**src/rtl/sipo_shift_reg.sv**
```systemverilog
// sipo_shift_reg: serial-in parallel-out shift register (in: din, clk, reset; out: dout, word_valid, bit_count); define SIPO_SHIFT_RIGHT_EN to shift din in at the MSB
module sipo_shift_reg #(
  parameter int WIDTH = 4
) (
  input  logic                       din,
  input  logic                       clk,
  input  logic                       reset,
  output logic [WIDTH-1:0]           dout,
  output logic                       word_valid,
  output logic [$clog2(WIDTH):0]     bit_count
);
  localparam int CW = $clog2(WIDTH) + 1;
  logic [WIDTH-1:0] shifted;
  logic last;
`ifdef SIPO_SHIFT_RIGHT_EN
  assign shifted = {din, dout[WIDTH-1:1]};
`else
  assign shifted = {dout[WIDTH-2:0], din};
`endif
  assign last = bit_count == CW'(WIDTH - 1);
  always_ff @(posedge clk) begin
    if (reset) begin
      dout       <= '0;
      word_valid <= 1'b0;
      bit_count  <= '0;
    end else begin
      dout       <= shifted;
      word_valid <= last;
      bit_count  <= last ? '0 : bit_count + CW'(1);
    end
  end
endmodule

```
**config.mk**
```make
export PLATFORM = asap7
export DESIGN_NAME = sipo_shift_reg
export DESIGN_NICKNAME = d
export VERILOG_FILES = /design/src/rtl/sipo_shift_reg.sv
export SDC_FILE = /design/constraint.sdc
export NUM_CORES = 1
export LEC_CHECK = 0
export BUFFER_PORTS_ARGS = -buffer_cell BUFx2_ASAP7_75t_R
export CELL_PAD_IN_SITES_DETAIL_PLACEMENT = 1
export CELL_PAD_IN_SITES_GLOBAL_PLACEMENT = 2
export CORE_AREA = 1 1 5.1 5.3
export CORNER = BC
export CTS_CLUSTER_DIAMETER = 20
export CTS_CLUSTER_SIZE = 30
export DETAILED_ROUTE_END_ITERATION = 10
export DIE_AREA = 0 0 6.1 6.3
export PLACE_DENSITY = 0.7
export SYNTH_ARGS = -nofsm -noshare
export SYNTH_HDL_FRONTEND = slang
export SYNTH_SLANG_ARGS = --single-unit
```
**constraint.sdc**
```tcl
# times in ps, capacitances in fF
create_clock -name clk -period 200 [get_ports clk]
set_input_delay 20 -clock clk [delete_from_list [all_inputs] [get_ports clk]]
set_output_delay 20 -clock clk [all_outputs]
set_load 0.5 [all_outputs]
```
==> results.txt, run 1 <==
----------------------------------------------------
[Hold path]
  Worst min-delay path startpoint ... reset
  Tightest Hold Check Type ... primary input to flip-flop

[Clocking]
  CTS tree ... done
  Clock Root Buffer ... BUFx2
  Number of buffers inserted to repair setup after CTS ... 0
  CTS resizes ... 0
  # clock sinks ... 8
  Worst-path clk slew ... 11 ps
  Number of H-tree levels ... 1
  TritonCTS Buffers ... 3
  Count of hold buffers inserted by post-cts repair ... 0
  Clk buf depth ... 2
  Skew-Pair Late Insertion Delay ... approximately 27 ps

[Logic synthesis]
  Area fraction in compound gates after synthesis ... 0.03113
  Total standard cell area after synthesis ... roughly 3.7 um^2
  Post-Synthesis Net Count ... 29
  Post-synthesis cell count ... 26
  Unique cell type count in the Yosys netlist ... 9
  FF+latch count, synth ... 8
  Adder-cell share of the synthesized area ... 0
  Top cell type's share of synthesized area ... 0.6226
  Largest family of logic cells by synthesized area ... simple AND/OR/NAND/NOR gates
  Cell type with the highest aggregate area in the netlist ... DFFHQNx1
  Number of warning messages in the yosys log ... 1
  Mapped Avg Cell Area ... 0.1441 um^2
  Area share of xor/xnor cells in the synthesized design ... 0.04669
  Largest cells by area after synthesis ... DFFHQNx1, AND2x2, NOR2x1, INVx1, INVx2
  Post-synthesis simple-gate area fraction ... 0.1712
  Share of the yosys chip area belonging to registers ... 0.6226

[Setup path]
  Setup Crit Path Kind ... flip-flop to output port
  Worst setup path endpoint ... bit_count[0]
  Biggest cell delay along the critical path ... about 53 ps
  Reg2Reg Capture Point ... bit_count[1]$_SDFF_PP0_
  Crit path required time ... between 150 and 200 ps
  Endpoint kind of the worst setup timing path ... output port
  Data arrival at the endpoint of the critical path ... 101 ps
  Setup crit start ... bit_count[0]$_SDFF_PP0_
  Slowest-stage cell, CP ... DFFHQNx1
  Worst Setup Start Kind ... flip-flop
  Worst-case register-to-register setup slack ... around 100 ps
  Startpoint of the lowest-slack register-to-register path ... bit_count[0]$_SDFF_PP0_
  Worst R2R Path Depth ... 2
  Critical path, cell by cell ... INVx4, BUFx2
  Worst Path Max Fanout ... 4

[Timing]
  Worst max-slew margin expressed relative to the limit ... 0.8664
  Unrepaired setup endpoints after global routing ... false
  Final worst path period share ... 0.6039
  Final setup viols ... 0
  Setup TNS after final layout ... 0 ps
  Number of hold-slack violations in the final timing report ... 0
  Max-slew violation total from the final report ... 0
  Tightest Pin Transition ... 42.75 ps
  Worst setup skew after layout ... 0.1396 ps
  Top achievable clock speed ... 8.279 GHz
  Final Critical Period ... 120.8 ps

[Die]
  Die X-Extent ... 6.100 um
  Floorplan Core Area ... 16.40 um^2
  Cell row count ... 15
  Vertical extent of the die ... ~6.3 um
  IO Pins ... 11
  Initial cell density of the core ... 0.2284
  Die Outline Area ... 38.43 um^2

[Global routing]
  Via count of the first global-routing pass ... 247
  Overall track demand over capacity in global routing ... 0.02174
  Maximum number of pins on one net before global-route repair ... 6
  Global-route wire length before repair ... roughly 96 um
  Total grt overflow ... 0

[Power]
  Cell internal pwr ... 0.09028 mW
  Net switching component of the power ... 0.02592 mW
  Total design power ... 0.1162 mW
  Sequential cell fraction of total power ... 0.572
  Cell area power density ... 20860 nW/um^2
  Part of the power in the clock network ... 0.335
  Logic gate share of total power ... 0.093
  P_leak ... about 2.9 nW
  Worst VDD drop ... between 4 and 5 mV
  Sw frac ... 0.2231

[Placement]
  Estimated wirelength of the detail-placed design ... 51.40 um
  Number of input and output port buffers inserted ... 10
  Final GP Congestion ... 0.4573

[Routing]
  Sum of M4 wire segment lengths after detailed routing ... about 4 um
  Via count ... approximately 230
  Routed len/inst ... a little over 0.8 um
  Count of TritonRoute iterations in the first routing pass ... 1
  WL M3 ... 27 um
  Violation count after the first detailed-routing iteration ... 0
  Antenna Violating Nets Remaining ... 0
  Ratio of routed vias to standard cells ... between 3 and 4
  Total length of routed wires ... between 50 and 60 um
  Number of design rule violations left after detail routing ... 0
  M2 wire length ... roughly 14 um

[Run]
  Total of max-cap violations ... 0

[Finish]
  Most common cell after layout, fill and taps aside ... BUFx2
  Net count reported at finish ... between 40 and 50
  Fraction of layout instances using a drive strength above 1 ... 0.5641
  Area delta synth->final ... 48.64%
  FILL cells ... 102
  Top library cells by usage in the layout, fill and taps aside ... BUFx2, DFFHQNx1, INVx1
  Diode count ... 0

[Run status]
  Status ... finished, final reports clean

----------------------------------------------------
[cells by family after synthesis]
group,count (synthesis)
AND/OR/NAND/NOR,7
flip-flops,8
buffers and inverters,9
AO/OA/AOI/OAI,1
XOR/XNOR,1
[Yosys cell counts]
library cell  count
DFFHQNx1          8
INVx4             1
INVx2             3
XOR2x1            1
AND2x2            3
NOR2x1            3
INVx1             5
AND4x2            1
OA211x2           1
[critical path: cells and delay by family (launching register included)]
family | cells | cell delay (ps)
buffers and inverters | 2 | 21
DFF | 1 | 53
[per-layer routing]
layer / vias to the layer above / global-route usage / share of wire
M1: 97 / - / -
M2: 106 / 0.02462 / 0.25
M3: 14 / 0.04068 / 0.47
M4: 12 / 0.01376 / 0.070
M5: 0 / 0.02938 / 0.18
M6: 0 / 0 / 0
M7: - / 0 / 0
[worst min path at each step]
| stage | endpoint | slack, ps | depth (start not counted) |
|---|---|---|---|
| 3_3_place_gp | dout[2]$_SDFF_PP0_ | 32 | 2 |
| 4_1_cts | dout[3]$_SDFF_PP0_ | 3 | 2 |
| 2_1_floorplan | dout[1]$_SDFF_PP0_ | 15 | 1 |
| 5_1_grt | dout[1]$_SDFF_PP0_ | 2 | 2 |
| 3_5_place_dp | dout[3]$_SDFF_PP0_ | 33 | 2 |
| 6_report | dout[3]$_SDFF_PP0_ | 3 | 2 |
[power groups by stage]
stage / clock network (mW) / logic [mW] / registers (mW)
after global routing: 0.0419 / 0.0115 / 0.0666
after global placement: 0 / 0.0108 / 0.0681
after floorplan: 0 / 0.00614 / 0.0680
after detailed placement: 0 / 0.0110 / 0.0682
after CTS: 0.0391 / 0.0111 / 0.0665
final: 0.0389 / 0.0108 / 0.0665
[state kept, by name, summed over array words and instances, names as in the netlist]
name,flops
dout,4
bit_count,3
word_valid,1
[layout make-up]
class                      count  area, um^2  area share
sequential                     8       2.333      0.4188
multi-input combinational      9      0.9331      0.1675
tap                           30      0.8748      0.1571
timing repair buffer          10      0.7290      0.1309
inverter                       9      0.4811     0.08639
clock buffer                   3      0.2187     0.03927
[through the flow]
stage | hold WS (ps) | util | setup slack (ps) | instances | area [um^2]
3_5_place_dp | 32.60 | 0.3262 | 98.94 | 66 | 5.351
6_report | 3.380 | 0.3396 | 79.21 | 69 | 5.570
2_1_floorplan | 15.21 | - | 101.2 | 26 | 3.747
5_1_grt | 2.206 | 0.3396 | 76.33 | 69 | 5.570
4_1_cts | 3.402 | 0.3396 | 78.52 | 69 | 5.570
3_3_place_gp | 32.30 | 0.3262 | 100.6 | 66 | 5.351
No activity file was read; power rests on OpenSTA's default activity.
==> inputs of run 2 (changes only) <==
ABC_AREA = 1   (was not set)
PLACE_DENSITY = 0.75   (was 0.7)
clock period = 110 ps   (was 200 ps; I/O delays follow)
==> results.txt, run 2 <==
----------------------------------------------------
[Global routing]
  Global-route wire length before repair ... 107 um
  Overall track demand over capacity in global routing ... 0.02693
  Total grt overflow ... 0
  Via count of the first global-routing pass ... around 290
  Maximum number of pins on one net before global-route repair ... 7

[Setup path]
  Setup Crit Path Kind ... flip-flop to output port
  Startpoint of the lowest-slack register-to-register path ... bit_count[1]$_SDFF_PP0_
  Critical path buffers and inverters ... 2
  Critical path, cell by cell ... INVx1, BUFx2
  Slowest-stage cell, CP ... DFFHQNx1
  Biggest cell delay along the critical path ... between 40 and 50 ps
  Worst Setup Start Kind ... flip-flop
  Data arrival at the endpoint of the critical path ... 93 ps
  Top Family by Delay on Critical Path ... flip-flops
  Worst Path Max Fanout ... 3
  Endpoint kind of the worst setup timing path ... output port
  Crit path required time ... 99 ps
  Setup crit start ... bit_count[2]$_SDFF_PP0_

[Routing]
  Total length of routed wires ... a little under 60 um
  Via count ... approximately 260
  Routed len/inst ... 0.7632 um
  Count of TritonRoute iterations in the first routing pass ... 1
  Ratio of routed vias to standard cells ... between 3 and 4
  Number of design rule violations left after detail routing ... 0
  Violation count after the first detailed-routing iteration ... 0
  Antenna Violating Nets Remaining ... 0

[Finish]
  Flip-flop count of the largest register after layout ... 4
  Most common cell after layout, fill and taps aside ... BUFx2
  Leading registers by flop count ... dout (4), bit_count (3), word_valid (1)
  Share of the core filled with cells in the final layout ... 0.3653
  Net count reported at finish ... slightly above 50
  Largest register by flop count ... dout
  Area delta synth->final ... 50.00%
  Top library cells by usage in the layout, fill and taps aside ... BUFx2, INVx1, NOR2x1, DFFHQNx1
  Fraction of layout instances using a drive strength above 1 ... 0.4348
  Diode count ... 0

[Logic synthesis]
  Unique cell type count in the Yosys netlist ... 8
  Mapped Avg Cell Area ... 0.1332 um^2
  Number of warning messages in the yosys log ... 1
  Post-synthesis cell count ... 30
  Top cell type's share of synthesized area ... 0.5839
  FF+latch count, synth ... 8
  Largest cells by area after synthesis ... DFFHQNx1, NOR2x1, INVx1, AND2x2, BUFx6f
  Fraction of registers with async set or reset after synthesis ... 0
  Share of the yosys chip area belonging to registers ... 0.5839
  Post-Synthesis Net Count ... 33
  Total standard cell area after synthesis ... roughly 4 um^2
  Most common library cells after synthesis ... DFFHQNx1, INVx1, NOR2x1, AND2x2
  Cell type with the highest aggregate area in the netlist ... DFFHQNx1
  Most frequently used flop master after synthesis ... DFFHQNx1

[Power]
  Worst VDD drop ... 6.514 mV
  Total design power ... 0.2140 mW
  Cell area power density ... 35720 nW/um^2
  P_leak ... roughly 3.0 nW

[Clocking]
  Number of H-tree levels ... 1
  # clock sinks ... 8
  Skew-Pair Late Insertion Delay ... 27 ps
  TritonCTS Buffers ... 3
  Clock Root Buffer ... BUFx2
  CTS resizes ... 0
  Clk buf depth ... 2
  Worst-path clk slew ... 11 ps
  CTS tree ... done

[Die]
  Floorplan Core Area ... 16.40 um^2
  Vertical extent of the die ... around 6.3 um
  Die Outline Area ... 38.43 um^2
  Initial cell density of the core ... 0.2436
  Cell row count ... 15
  Die X-Extent ... 6.100 um
  IO Pins ... 11

[Timing]
  Worst setup skew after layout ... 1.086 ps
  Final Critical Period ... 104.5 ps
  Number of hold-slack violations in the final timing report ... 0
  Top achievable clock speed ... approximately 9.6 GHz
  Worst max-slew margin expressed relative to the limit ... 0.9047
  Unrepaired setup endpoints after global routing ... false
  Tightest Pin Transition ... 30.49 ps
  Final setup viols ... 0
  Final worst path period share ... 0.9499
  Setup TNS after final layout ... 0 ps
  Max-slew violation total from the final report ... 0

[Placement]
  Estimated wirelength of the detail-placed design ... 46.90 um
  Number of input and output port buffers inserted ... 10
  Final GP Congestion ... about 0.46

[Hold path]
  Worst min-delay path startpoint ... din
  Tightest Hold Check Type ... primary input to flip-flop

[Run]
  Total of max-cap violations ... 0

[Run status]
  Status ... finished, final reports clean

----------------------------------------------------
run 2: changes by cell type in the layout (fill, tap and decap cells not counted), moves of 2 or more:
| cell | delta |
|---|---|
| BUFx3 | +2 |
| NOR2x1 | +5 |
| BUFx2 | +2 |
| INVx2 | -3 |
| INVx1 | +3 |
run 2: kinds of logic (layout without fill, tap and decap cells):
kind of cell,Yosys count,count (layout),share of synthesized area
simple gates,11,11,0.2409
buf+inv,10,26,0.1460
flops,8,8,0.5839
compound gates,1,1,0.02920
run 2: power by group:
group	total [mW]	internal [mW]	switching [mW]
combinational	0.0249	0.0134	0.0115
sequential	0.117	0.114	0.00251
clock	0.0722	0.0365	0.0357
total	0.214	0.164	0.0498
run 2: worst reg2reg max path: stages, from the launching register on:
cell and delay (ps):
DFFHQNx1 38, BUFx3 18, NOR2x1 9, NAND2x1 7, NOR2x1 7
run 2: path summary, 6_finish.rpt:
| check | to | slack, ps | depth (start not counted) |
|---|---|---|---|
| worst max-delay path | bit_count[2] | 6 | 2 |
| worst min-delay path | dout[0]$_SDFF_PP0_ | 7 | 3 |
| worst max register to register | word_valid$_SDFF_PP0_ | 22 | 4 |
| worst min register to register | dout[2]$_SDFF_PP0_ | 36 | 1 |
run 2: per-layer routing:
metal	wire (um)	global-route usage	vias to the layer above
M7	0	0	-
M1	-	-	113
M3	24	0.04068	13
M2	16	0.03074	123
M4	7	0.01835	8
M5	9	0.04788	0
M6	0	0	0
run 2: timing repair:
item | in CTS | in global routing
setup buffers | 2 | 0
hold endpoints to repair | 4 | 0
hold buffers | 2 | 0
setup endpoints to repair | 2 | 0
run 2: metrics by stage:
step | area (um^2) | hold slack [ps] | setup WS, ps | cells
after floorplan | 3.995 | 13.15 | 24.21 | 30
after global placement | 5.453 | 24.85 | 22.84 | 69
after detailed placement | 5.453 | 25.01 | 20.27 | 69
after CTS | 5.992 | 6.751 | 4.396 | 76
after global routing | 5.992 | 5.653 | 1.322 | 76
final | 5.992 | 7.084 | 5.515 | 76
run 2: final cells by class:
class | instances | area, um^2
clock buffer | 3 | 0.2187
fill | 108 | 10.41
inverter | 9 | 0.4374
multi-input combinational | 12 | 1.079
sequential | 8 | 2.333
tap | 30 | 0.8748
timing repair buffer | 14 | 1.050
==> inputs of run 3 (changes only) <==
CELL_PAD_IN_SITES_DETAIL_PLACEMENT = not set   (was 1)
CELL_PAD_IN_SITES_GLOBAL_PLACEMENT = not set   (was 2)
PLACE_DENSITY = 0.55   (was 0.75)
==> results.txt, run 3 (same netlist as run 2, synthesis figures left out) <==
----------------------------------------------------
[Routing]
  Routed len/inst ... 0.6800 um
  Number of design rule violations left after detail routing ... 0
  Total length of routed wires ... 51 um
  Via count ... 245
  Antenna Violating Nets Remaining ... 0
  Ratio of routed vias to standard cells ... 3.267
  Count of TritonRoute iterations in the first routing pass ... 2
  Violation count after the first detailed-routing iteration ... 2

[Timing]
  Max-slew violation total from the final report ... 0
  Unrepaired setup endpoints after global routing ... true
  Final Critical Period ... 107.3 ps
  Final setup viols ... 0
  Worst max-slew margin expressed relative to the limit ... 0.9016
  Worst setup skew after layout ... 0.1296 ps
  Final worst hold slack ... 7.216 ps
  Final worst path period share ... 0.9757
  Tightest Pin Transition ... 31.49 ps
  Top achievable clock speed ... 9.317 GHz
  Number of hold-slack violations in the final timing report ... 0

[Placement]
  Post-placement cell count ... 69
  Estimated wirelength of the detail-placed design ... 44.30 um
  Number of input and output port buffers inserted ... 10
  Final GP Congestion ... 0.4573

[Power]
  Cell area power density ... 35840 nW/um^2
  Sw frac ... 0.2302
  Logic gate share of total power ... 0.106
  Net switching component of the power ... 0.04883 mW
  Sequential cell fraction of total power ... 0.556
  P_leak ... 2.957 nW
  Cell internal pwr ... about 0.16 mW
  Worst VDD drop ... 6.001 mV
  Part of the power in the clock network ... 0.338

[Finish]
  Final Instance Count excl. Fillers ... 75
  FILL cells ... 95
  Area delta synth->final ... 48.17%
  Fraction of layout instances using a drive strength above 1 ... 0.4222
  Flip-flop count of the largest register after layout ... 4
  Leading registers by flop count ... dout (4), bit_count (3), word_valid (1)
  Largest register by flop count ... dout
  Footprint of the multi-input gates ... 1.079 um^2
  Diode count ... 0
  Area of all sequential standard cells ... 2.333 um^2
  Most common cell after layout, fill and taps aside ... BUFx2
  Top library cells by usage in the layout, fill and taps aside ... BUFx2, INVx1, NOR2x1, DFFHQNx1
  Net count reported at finish ... 50

[Hold path]
  Worst min-delay path startpoint ... din
  Tightest Hold Check Type ... primary input to flip-flop

[Setup path]
  Slowest-stage cell, CP ... DFFHQNx1
  Setup Crit Path Kind ... flip-flop to output port
  Endpoint kind of the worst setup timing path ... output port
  Crit path required time ... roughly 100 ps
  Worst Path Max Fanout ... 4
  Setup crit start ... bit_count[1]$_SDFF_PP0_
  Critical path, cell by cell ... INVx1, BUFx3
  Biggest cell delay along the critical path ... ~46 ps
  Data arrival at the endpoint of the critical path ... 96 ps
  Worst Setup Start Kind ... flip-flop
  Startpoint of the lowest-slack register-to-register path ... bit_count[0]$_SDFF_PP0_

[Clocking]
  # clock sinks ... 8
  Number of H-tree levels ... 1
  Worst-path clk slew ... 11 ps
  Clock Root Buffer ... BUFx2
  Clk buf depth ... 2
  Skew-Pair Late Insertion Delay ... 27 ps
  CTS tree ... done
  TritonCTS Buffers ... 3

[Global routing]
  Overall track demand over capacity in global routing ... 0.01964
  Global-route wire length before repair ... about 87 um
  Total grt overflow ... 0
  Via count of the first global-routing pass ... 263
  Maximum number of pins on one net before global-route repair ... 7

[Run]
  Total of max-cap violations ... 0

[Die]
  Die Outline Area ... 38.43 um^2
  Die X-Extent ... a little over 6 um
  Initial cell density of the core ... 0.2436
  Vertical extent of the die ... 6.300 um
  IO Pins ... 11
  Floorplan Core Area ... 16.40 um^2
  Cell row count ... 15

[Run status]
  Status ... finished, final reports clean

----------------------------------------------------
-- run 3: changes by cell type in the layout (fill, tap and decap cells not counted) --
| cell | previous run | this run |
|---|---|---|
| BUFx2 | 15 | 14 |
-- run 3: layout make-up --
class | instances | share of cell area
Tap cell | 30 | 0.1478
Sequential cell | 8 | 0.3941
Clock buffer | 3 | 0.03695
Timing Repair Buffer | 13 | 0.1650
Multi-Input combinational cell | 12 | 0.1823
Inverter | 9 | 0.07389
-- run 3: worst max-delay path, delay by kind of cell, from the launching register on --
kind	cells	cell delay, ps
buf+inv	2	23
flops	1	46
-- run 3: metal layers --
| layer | track usage | vias up | wire (um) | share of wire |
|---|---|---|---|---|
| M7 | 0 | - | 0 | 0 |
| M6 | 0 | 0 | 0 | 0 |
| M5 | 0.03264 | 0 | 6 | 0.12 |
| M4 | 0.009174 | 9 | 6 | 0.12 |
| M3 | 0.03417 | 13 | 24 | 0.47 |
| M2 | 0.02263 | 112 | 14 | 0.27 |
| M1 | - | 111 | - | - |
-- run 3: worst paths after layout --
path	to	slack [ps]	cells past startpoint
worst max-delay path	bit_count[1]	3	2
worst min-delay path	dout[0]$_SDFF_PP0_	7	3
worst max register to register	word_valid$_SDFF_PP0_	23	4
worst min register to register	dout[3]$_SDFF_PP0_	37	1
-- run 3: stage by stage --
| stage | util | cell area, um^2 | setup TNS [ps] | power [mW] | setup slack (ps) |
|---|---|---|---|---|---|
| 3_3_place_gp | 0.3324 | 5.453 | 0 | 0.1405 | 22.52 |
| 3_5_place_dp | 0.3324 | 5.453 | 0 | 0.1406 | 21.69 |
| 4_1_cts | 0.3600 | 5.905 | 0 | 0.2136 | 1.456 |
| 2_1_floorplan | - | 3.995 | 0 | 0.1349 | 24.21 |
| 5_1_grt | 0.3609 | 5.919 | -1.172 | 0.2192 | -1.172 |
| 6_report | 0.3609 | 5.919 | 0 | 0.2121 | 2.671 |
-- run 3: what timing repair did --
| action | CTS | global route |
|---|---|---|
| hold buffers | 2 | 0 |
| hold endpoints to repair | 4 | 0 |
| setup buffers | 1 | 0 |
| pin swaps | 0 | 0 |
| gates resized for setup | 0 | 1 |
| endpoints found under the setup margin | 1 | 1 |
-- run 3: power by group through the flow --
| stage | registers, mW | logic (mW) | clock network [mW] |
|---|---|---|---|
| after floorplan | 0.121 | 0.0135 | 0 |
| after CTS | 0.118 | 0.0226 | 0.0732 |
| final | 0.118 | 0.0226 | 0.0717 |
| after detailed placement | 0.122 | 0.0188 | 0 |
| after global routing | 0.118 | 0.0237 | 0.0773 |
| after global placement | 0.122 | 0.0187 | 0 |
